[src/rtl/theta_pkg.sv]
// rtl/theta_pkg.sv - shared types and helpers for the theta cascade engine
package theta_pkg;

  typedef enum logic [2:0] {
    S_IDLE  = 3'd0,
    S_LOAD  = 3'd1,
    S_CRST  = 3'd2,
    S_RUN   = 3'd3,
    S_STORE = 3'd4,
    S_DONE  = 3'd5
  } state_t;

  function automatic int ndim_width(input int n);
    return $clog2(n + 1);
  endfunction

  function automatic longint angle_pi(input int aw);
    return longint'(1) << (aw - 1);
  endfunction

  function automatic int elem_lsb(input int k, input int dw);
    return k * dw;
  endfunction

endpackage

[src/rtl/theta_cascade_engine.sv]
// rtl/theta_cascade_engine.sv - N-D vector to hyperspherical angles via a shared external CORDIC core
// Optional CORDIC watchdog: define THETA_CORDIC_TIMEOUT_EN.
module theta_cascade_engine
  import theta_pkg::*;
#(
  parameter int DATA_WIDTH     = 16,
  parameter int ANGLE_WIDTH    = 16,
  parameter int N_DIM          = 8,
  parameter int NDIM_W         = ndim_width(N_DIM),
  parameter int CORDIC_TIMEOUT = 64
) (
  input  logic                               clk,
  input  logic                               reset,
  input  logic                               in_valid,
  output logic                               in_ready,
  input  logic [DATA_WIDTH*N_DIM-1:0]        w_in_flat,
  input  logic [NDIM_W-1:0]                  n_dim_in,
  output logic                               out_valid,
  input  logic                               out_ready,
  output logic [ANGLE_WIDTH*(N_DIM-1)-1:0]   theta_out,
  output logic [DATA_WIDTH-1:0]              mag_out,
  output logic                               err_out,
  output logic                               busy,
  output logic [DATA_WIDTH-1:0]              cordic_xin,
  output logic [DATA_WIDTH-1:0]              cordic_yin,
  output logic                               cordic_en,
  output logic                               cordic_nrst,
  input  logic [DATA_WIDTH-1:0]              cordic_xout,
  input  logic [ANGLE_WIDTH-1:0]             cordic_angle_out,
  input  logic                               cordic_op_vld
);

  state_t                             r_state, w_next;
  logic [DATA_WIDTH*N_DIM-1:0]        r_w;
  logic [NDIM_W-1:0]                  r_n;
  logic [NDIM_W-1:0]                  r_k;
  logic [DATA_WIDTH-1:0]              r_x_acc;
  logic [ANGLE_WIDTH*(N_DIM-1)-1:0]   r_theta;
  logic [DATA_WIDTH-1:0]              r_mag;
  logic                               r_err;
  logic [DATA_WIDTH-1:0]              w_y;
  logic                               w_bad;
  logic                               w_last;
  logic                               w_core_clr;
  logic                               w_tmo_hit;
  logic                               w_tmo_clr;

  assign w_bad  = (r_n < NDIM_W'(2)) || (r_n > NDIM_W'(N_DIM));
  assign w_last = (r_k + 1'b1) == (r_n - 1'b1);

  // Operand y for step k is element k+1 (w(k+2) in 1-based naming)
  always_comb begin
    w_y = '0;
    for (int j = 1; j < N_DIM; j++) begin
      if (r_k == NDIM_W'(j - 1)) w_y = r_w[elem_lsb(j, DATA_WIDTH) +: DATA_WIDTH];
    end
  end

`ifdef THETA_CORDIC_TIMEOUT_EN
  logic [$clog2(CORDIC_TIMEOUT+1)-1:0] r_tmo_cnt;
  logic                                r_tmo_clr;

  assign w_tmo_hit = (r_state == S_RUN) && !cordic_op_vld &&
                     (r_tmo_cnt == ($clog2(CORDIC_TIMEOUT+1))'(CORDIC_TIMEOUT - 1));
  assign w_tmo_clr = r_tmo_clr;

  always_ff @(posedge clk or posedge reset) begin
    if (reset) begin
      r_tmo_cnt <= '0;
      r_tmo_clr <= 1'b0;
    end else begin
      r_tmo_cnt <= (r_state == S_RUN) ? r_tmo_cnt + 1'b1 : '0;
      r_tmo_clr <= w_tmo_hit;
    end
  end
`else
  assign w_tmo_hit = 1'b0;
  assign w_tmo_clr = 1'b0;
`endif

  always_ff @(posedge clk or posedge reset) begin
    if (reset) r_state <= S_IDLE;
    else       r_state <= w_next;
  end

  always_comb begin
    w_next = r_state;
    case (r_state)
      S_IDLE:  if (in_valid) w_next = S_LOAD;
      S_LOAD:  w_next = w_bad ? S_DONE : S_CRST;
      S_CRST:  w_next = S_RUN;
      S_RUN: begin
        if (cordic_op_vld)  w_next = S_STORE;
        else if (w_tmo_hit) w_next = S_DONE;
      end
      S_STORE: w_next = w_last ? S_DONE : S_CRST;
      S_DONE:  if (out_ready) w_next = S_IDLE;
      default: w_next = S_IDLE;
    endcase
  end

  always_comb begin
    in_ready   = 1'b0;
    busy       = 1'b1;
    out_valid  = 1'b0;
    cordic_en  = 1'b0;
    cordic_xin = '0;
    cordic_yin = '0;
    w_core_clr = 1'b0;
    case (r_state)
      S_IDLE: begin
        in_ready = 1'b1;
        busy     = 1'b0;
      end
      S_CRST: begin
        w_core_clr = 1'b1;
        cordic_xin = r_x_acc;
        cordic_yin = w_y;
      end
      S_RUN: begin
        cordic_en  = 1'b1;
        cordic_xin = r_x_acc;
        cordic_yin = w_y;
      end
      S_DONE:  out_valid = 1'b1;
      default: ;
    endcase
  end

  assign cordic_nrst = ~reset & ~w_core_clr & ~w_tmo_clr;

  // Results persist through IDLE and are only cleared by the next LOAD
  always_ff @(posedge clk or posedge reset) begin
    if (reset) begin
      r_w     <= '0;
      r_n     <= '0;
      r_k     <= '0;
      r_x_acc <= '0;
      r_theta <= '0;
      r_mag   <= '0;
      r_err   <= 1'b0;
    end else begin
      case (r_state)
        S_IDLE: begin
          if (in_valid) begin
            r_w <= w_in_flat;
            r_n <= n_dim_in;
          end
        end
        S_LOAD: begin
          r_theta <= '0;
          r_mag   <= '0;
          r_err   <= w_bad;
          r_x_acc <= r_w[DATA_WIDTH-1:0];
          r_k     <= '0;
        end
        S_RUN: begin
          if (w_tmo_hit) r_err <= 1'b1;
        end
        S_STORE: begin
          for (int j = 0; j < N_DIM - 1; j++) begin
            if (r_k == NDIM_W'(j)) r_theta[j*ANGLE_WIDTH +: ANGLE_WIDTH] <= cordic_angle_out;
          end
          r_x_acc <= cordic_xout;
          r_k     <= r_k + 1'b1;
          if (w_last) r_mag <= cordic_xout;
        end
        default: ;
      endcase
    end
  end

  assign theta_out = r_theta;
  assign mag_out   = r_mag;
  assign err_out   = r_err;

endmodule

[config.mk]
export PLATFORM = asap7
export DESIGN_NAME = theta_cascade_engine
export DESIGN_NICKNAME = d
export VERILOG_FILES = /design/src/rtl/theta_pkg.sv /design/src/rtl/theta_cascade_engine.sv
export SDC_FILE = /design/constraint.sdc
export NUM_CORES = 1
export LEC_CHECK = 0
export ABC_AREA = 1
export BUFFER_PORTS_ARGS = -buffer_cell BUFx2_ASAP7_75t_R
export CORE_AREA = 3 3 25.7 25.9
export CORNER = TC
export CTS_CLUSTER_DIAMETER = 8
export DETAILED_ROUTE_END_ITERATION = 12
export DIE_AREA = 0 0 28.7 28.9
export GPL_TIMING_DRIVEN = 0
export SLEW_MARGIN = 20
export SYNTH_ARGS = -nofsm -noshare
export SYNTH_HDL_FRONTEND = slang
export SYNTH_SLANG_ARGS = --single-unit
[constraint.sdc]
# times in ps, capacitances in fF
create_clock -name clk -period 1750 [get_ports clk]
set_clock_uncertainty 10 [all_clocks]
set_input_delay 350 -clock clk [delete_from_list [all_inputs] [get_ports clk]]
set_output_delay 350 -clock clk [all_outputs]
set_load 10 [all_outputs]
==> flow_summary.json, run 1 <==
{
  "status": "finished, final reports clean",
  "synth.most_common_cell": "DFFASRHQNx1",
  "pin_count": 335,
  "synth_area_leaders": "DFFASRHQNx1 53%, AO21x1 9.8%, NOR2x1 6.1%",
  "rrSetupSlack_ps": 1412,
  "wire_per_inst_um": 2.76,
  "fin_crit_sh_pct": 54.9,
  "hold_end": "r_x_acc[1]",
  "finalSetupViolations": 0,
  "cp-start-kind": "input port",
  "relSlewSlack_pct": 71.8,
  "async_flop_share_pct": 100,
  "vias": 15300,
  "cts.sinks": 284,
  "tightestPinTransition_ps": 90.3,
  "clkLatencyLatePin_ps": 98,
  "worstSetupPathType": "input port to output pin",
  "cts.hold.buffers_added": 0,
  "synth_area_leader_cell": "DFFASRHQNx1",
  "synth_top_area_share_pct": 52.8,
  "overflow": 0,
  "gp_congestion": 0.593,
  "rr_startpoint": "r_state[0]",
  "synth_area_um2": 204,
  "max_clock_freq_mhz": 1040,
  "cts_tree": "built",
  "maxCapViolCount": 0,
  "drc_errors": 0,
  "ant_nets": 0,
  "synth_seq_cells": 284,
  "dp_hpwl_um": 5000,
  "hp-class": "flip-flop to flip-flop",
  "final_nets": 2235,
  "cts-resized-gates": 0,
  "rsz0062_at_grt": "no",
  "hold_viol": 0,
  "drtIter0Drc": 302,
  "r2r_cells": 7,
  "placeableCoreArea_um2": 507,
  "irDropWorstVdd_uv": 1220,
  "r2r-end": "r_x_acc[6]",
  "clock_path_buffers": 3,
  "arrival_ps": 601,
  "cp-end-kind": "output pin",
  "grt_usage_pct": 8.72,
  "worstHoldStart": "r_x_acc[1]",
  "synthDistinctLibCells": 34,
  "dr.pass1.iters": 4,
  "area_delta_synth_final_pct": 28.4,
  "maxSlewViolCount": 0,
  "power_density_mw_per_mm2": 4490,
  "drt-m2-wl_um": 2220,
  "yosysSeqAreaShare_pct": 52.8,
  "synth_area_per_cell_um2": 0.144,
  "synthTopCellsByCount": "284 x DFFASRHQNx1, 236 x INVx1, 228 x AO21x1",
  "path_max_fanout": 39,
  "wl_m4_um": 961,
  "die_width_um": 28.7,
  "antenna_cells": 0,
  "holdPathStages": 1,
  "h-tree-depth": 1,
  "drive_above_1_share_pct": 29.9,
  "final_util_pct": 51.7,
  "fp-row-count": 83,
  "power_leakage_nw": 195,
  "fin_hold_ws_ps": 50.0,
  "route.m3.wl_um": 2630,
  "clkTransAtPathRegs_ps": 14,
  "grt_max_degree": 48,
  "initial_core_util_pct": 40.2,
  "die_h_um": 28.9,
  "grt_pass1_wl_um": 8900,
  "clockRootBuffer": "BUFx8",
  "yosysWarnings": 1,
  "synthCells": 1413,
  "top_layer": "M5",
  "layout_min_cycle_time_ps": 961,
  "grt_pass1_vias": 13800,
  "ys.flop_type": "DFFASRHQNx1",
  "io_buffers": 334,
  "die_area_um2": 829,
  "vias_per_cell": 6.77,
  "place_area_um2": 248,
  "postCtsSetupBuffers": 0,
  "fin_area_um2": 262,
  "routed_wl_um": 6230,
  "cts_buffers": 27,
  "worstPathRequired_ps": 1390
}
## flip-flops by register name, summed over array words and instances (netlist names)
signal,flops
theta_out,112
r_n,4
mag_out,16
err_out,1
r_x_acc,16
r_state,3
r_k,4
r_w,128
## metal layers
metal,track usage [%],vias to the layer above
M2,19.0,8483
M6,0,0
M4,5.12,225
M1,-,5520
M7,0,-
M5,3.57,0
M3,15.6,1035
## critical path, cell delays in order
cell     delay (ps)
BUFx2            19
INVx4            21
BUFx16f          32
BUFx24           37
BUFx16f          31
OA21x2           31
BUFx2            38
## area by class of cell
class	count	area, µm²
multi-input cells	800	78.6
flip-flops and latches	284	108
inverters	241	10.7
well taps	166	4.84
plain buffers	87	7.01
fillers	2745	245
clock buffers	32	9.13
tie cells	284	12.4
clock inverters	18	4.48
repair buffers	341	27.2
## metrics by stage
| stage | setup TNS, ps | total power [mW] | instances | worst slack, ps |
|---|---|---|---|---|
| 5_1_grt | 0 | 1.22 | 2253 | 783 |
| 4_1_cts | 0 | 1.19 | 2253 | 811 |
| 2_1_floorplan | 0 | 0.852 | 1696 | 17.0 |
| 6_report | 0 | 1.18 | 2253 | 789 |
| 3_5_place_dp | 0 | 0.974 | 2203 | 811 |
| 3_3_place_gp | -309 | 0.972 | 2196 | -309 |
## cells in the final DEF, fill, tap and decap left out, drive strengths merged, types with 2 or more instances in the layout
master,n
AO22,3
OAI21,20
AOI221,3
TIEHI,284
AND3,93
BUF,460
AO21,230
AOI21,20
XOR2,7
CKINVDC,11
AOI211,2
DFFASRHQN,284
OR3,3
NOR2,146
AOI22,40
OA21,78
NAND3,19
INV,248
NAND2,94
AND2,36
XNOR2,2
## how the worst max path moves through the flow
| stage | depth (start not counted) | endpoint | from |
|---|---|---|---|
| after detailed placement | 7 | cordic_nrst | reset |
| after floorplan | 2 | cordic_nrst | reset |
| after CTS | 7 | cordic_nrst | reset |
| after global routing | 7 | cordic_nrst | reset |
| final | 7 | cordic_nrst | reset |
| after global placement | 4 | cordic_nrst | reset |
## where the power goes
group	switching, mW	internal, mW
clock network	0.0931	0.118
registers	0.0519	0.296
logic	0.411	0.207
## kinds of logic after synthesis
logic type	share of synthesized area, %
simple gates	18.1
buf+inv	8.66
other cells	0.0214
xor+xnor	0.707
compound gates	19.8
flops	52.8
Note: power is estimated with default switching activity, not from simulation.
==> run 2: changes to the inputs <==
--- a/config.mk
+++ b/config.mk
@@ -5,13 +5,13 @@
 export SDC_FILE = /design/constraint.sdc
 export NUM_CORES = 1
 export LEC_CHECK = 0
-export ABC_AREA = 1
+export ABC_AREA = 0
 export BUFFER_PORTS_ARGS = -buffer_cell BUFx2_ASAP7_75t_R
-export CORE_AREA = 3 3 25.7 25.9
+export CORE_AREA = 3 3 25.2 25.4
 export CORNER = TC
 export CTS_CLUSTER_DIAMETER = 8
 export DETAILED_ROUTE_END_ITERATION = 12
-export DIE_AREA = 0 0 28.7 28.9
+export DIE_AREA = 0 0 28.2 28.4
 export GPL_TIMING_DRIVEN = 0
 export SLEW_MARGIN = 20
 export SYNTH_ARGS = -nofsm -noshare
==> constraint.sdc (replaced) <==
# times in ps, capacitances in fF
create_clock -name clk -period 870 [get_ports clk]
set_clock_uncertainty 10 [all_clocks]
set_input_delay 174 -clock clk [delete_from_list [all_inputs] [get_ports clk]]
set_output_delay 174 -clock clk [all_outputs]
set_load 10 [all_outputs]
==> run 2 against run 1 <==
  * Total power increased by 82%
  * Core utilization decreased by 0.89 points
  * Wire length increased by 0.51%
  * Clock power increased by 82%
  * Worst setup slack got worse by 540 ps
  * Critical path depth increased by 1
  * Count of clock-buffer cells in the layout decreased by 1
  * Critical endpoint is now cordic_yin[3]
  * Largest cell class unchanged
  * Largest power group unchanged
  * Highest routed layer unchanged
==> flow_summary.json, run 2 <==
{
  "status": "finished, final reports clean",
  "async_flop_share_pct": 100,
  "synth_area_um2": 194,
  "rsz0062_at_grt": "no",
  "synth_area_leader_cell": "DFFASRHQNx1",
  "wl_m4_um": 825,
  "finalSetupViolations": 0,
  "clkLatencyLatePin_ps": 95,
  "area_delta_synth_final_pct": 28.1,
  "synthXorXnorAreaFrac_pct": 0.420,
  "r2r_cells": 7,
  "irDropWorstVdd_uv": 2780,
  "power_leakage_nw": 180,
  "hp-class": "flip-flop to flip-flop",
  "die_area_um2": 801,
  "route.m3.wl_um": 2840,
  "synth_area_per_cell_um2": 0.156,
  "cp-end-kind": "output pin",
  "synthCells": 1243,
  "worstHoldStart": "err_out",
  "synth_area_leaders": "DFFASRHQNx1 55%, OA21x2 7.3%, NAND2x1 6.7%",
  "vias": 15000,
  "cts_tree": "built",
  "layout_min_cycle_time_ps": 625,
  "holdPathStages": 1,
  "wire_per_inst_um": 3.02,
  "placeableCoreArea_um2": 490,
  "grt_pass1_wl_um": 8860,
  "rrSetupSlack_ps": 539,
  "ys.flop_type": "DFFASRHQNx1",
  "grt_pass1_vias": 13400,
  "path_max_fanout": 10,
  "io_buffers": 334,
  "pin_count": 335,
  "drive_above_1_share_pct": 39.5,
  "overflow": 0,
  "rr_startpoint": "r_k[0]",
  "synth_comb_area_leader": "compound AO/OA/AOI/OAI gates",
  "clockRootBuffer": "BUFx8",
  "drc_errors": 0,
  "maxCapViolCount": 0,
  "power_density_mw_per_mm2": 8600,
  "dp_cells": 2027,
  "antenna_cells": 0,
  "fin_hold_ws_ps": 48.5,
  "yosysSeqAreaShare_pct": 55.4,
  "max_clock_freq_mhz": 1600,
  "largest-register": "r_w",
  "relSlewSlack_pct": 10.3,
  "clock_path_buffers": 3,
  "layout_commonest_cell": "BUFx2",
  "synth_compound_area_share_pct": 22.1,
  "postCtsSetupBuffers": 0,
  "worstPathRequired_ps": 686,
  "dr.pass1.iters": 4,
  "cp-start-kind": "flip-flop",
  "tightestPinTransition_ps": 287,
  "ant_nets": 0,
  "die_h_um": 28.4,
  "final_util_pct": 50.8,
  "synth_seq_cells": 284,
  "final_nets": 2058,
  "synthTopCellsByCount": "284 x DFFASRHQNx1, 159 x INVx1, 150 x NAND2x1",
  "clkTransAtPathRegs_ps": 15,
  "drt-m2-wl_um": 2160,
  "cts.hold.buffers_added": 0,
  "layoutNonFillerInstCount": 2071,
  "drtIter0Drc": 476,
  "largest_reg_flops": 128,
  "initial_core_util_pct": 39.7,
  "n_fill_cell": 2642,
  "grt_usage_pct": 9.07,
  "fp-row-count": 82,
  "hold_end": "err_out",
  "post_synth_and_or_nand_nor_area_fraction_pct": 14.4,
  "yosys.area_share.adder_pct": 0,
  "routed_wl_um": 6260,
  "maxSlewViolCount": 0,
  "finalWorstSetupSlack_ps": 245,
  "die_width_um": 28.2,
  "worstSetupPathType": "flip-flop to output pin",
  "yosysWarnings": 1,
  "cts.sinks": 284,
  "arrival_ps": 441,
  "h-tree-depth": 1,
  "preCtsSetupSlack_ps": 322,
  "synth_top_area_share_pct": 55.4,
  "cts_buffers": 24,
  "synth.most_common_cell": "DFFASRHQNx1",
  "vias_per_cell": 7.25,
  "grt_max_degree": 103,
  "r2r-end": "theta_out[19]",
  "synthDistinctLibCells": 40,
  "fin_crit_sh_pct": 71.8,
  "gp_congestion": 0.561,
  "hold_viol": 0,
  "cts-resized-gates": 0,
  "dp_hpwl_um": 4960,
  "layout_common_cells": "400 x BUFx2, 284 x DFFASRHQNx1, 284 x TIEHIx1"
}
[run 2: cell types whose count changed after synthesis, moves of 39 or more]
cell | before | now
INVx1 | 236 | 159
AOI22x1 | 40 | 1
NAND2x1 | 83 | 150
OA21x2 | 78 | 139
AO32x1 | 1 | 81
NOR2x1 | 143 | 33
AND3x1 | 93 | 42
AO21x1 | 228 | 58
[run 2: worst max path at each step]
stage,from,endpoint,cells past startpoint
6_report,r_k[3],cordic_yin[3],8
5_1_grt,r_k[3],cordic_yin[3],8
4_1_cts,r_k[2],cordic_yin[3],9
3_5_place_dp,reset,cordic_nrst,5
3_3_place_gp,reset,cordic_nrst,4
2_1_floorplan,reset,cordic_nrst,2
[run 2: critical path, cell delays in order (launching register included)]
cell and delay [ps]:
DFFASRHQNx1 56, BUFx3 30, NAND2x1 24, OR3x1 44, BUFx3 43, OAI22x1 19, OR4x1 46, OA211x2 41
BUFx2 36
[run 2: per-stage QoR]
| stage | TNS, ps | power (mW) | cell area [µm²] |
|---|---|---|---|
| finish | 0 | 2.14 | 249 |
| global route | 0 | 2.21 | 249 |
| global placement | -11.3 | 1.76 | 236 |
| detailed placement | 0 | 1.77 | 237 |
| floorplan | 0 | 1.54 | 207 |
| CTS | 0 | 2.15 | 249 |
[run 2: layout make-up]
type | count | area [µm²] | area share (%)
buffer | 95 | 7.73 | 3.10
timing repair buffer | 337 | 25.7 | 10.3
inverter | 164 | 7.41 | 2.97
multi-input combinational | 699 | 71.7 | 28.8
tap | 164 | 4.78 | 1.92
sequential | 284 | 108 | 43.2
clock inverter | 13 | 3.37 | 1.35
clock buffer | 31 | 8.22 | 3.30
tie | 284 | 12.4 | 4.99
[run 2: kinds of logic after synthesis]
family	count (synthesis)
AO/OA/AOI/OAI	379
XOR/XNOR	5
buffers and inverters	259
flip-flops	284
other	1
AND/OR/NAND/NOR	315
[run 2: routing by layer]
metal | vias up | global-route usage, % | share of wire, %
M6 | 0 | 0 | 0
M5 | 0 | 3.58 | 6.9
M3 | 1036 | 17.7 | 45
M7 | - | 0 | 0
M4 | 232 | 4.27 | 13
M1 | 5232 | - | -
M2 | 8525 | 19.1 | 35
[run 2: power breakdown]
part | switching [mW] | internal (mW) | leakage (nW) | total (mW)
Sequential | 0.0935 | 0.564 | 48.4 | 0.658
Combinational | 0.668 | 0.430 | 117 | 1.10
Clock | 0.174 | 0.210 | 15.2 | 0.384
Total | 0.936 | 1.20 | 180 | 2.14
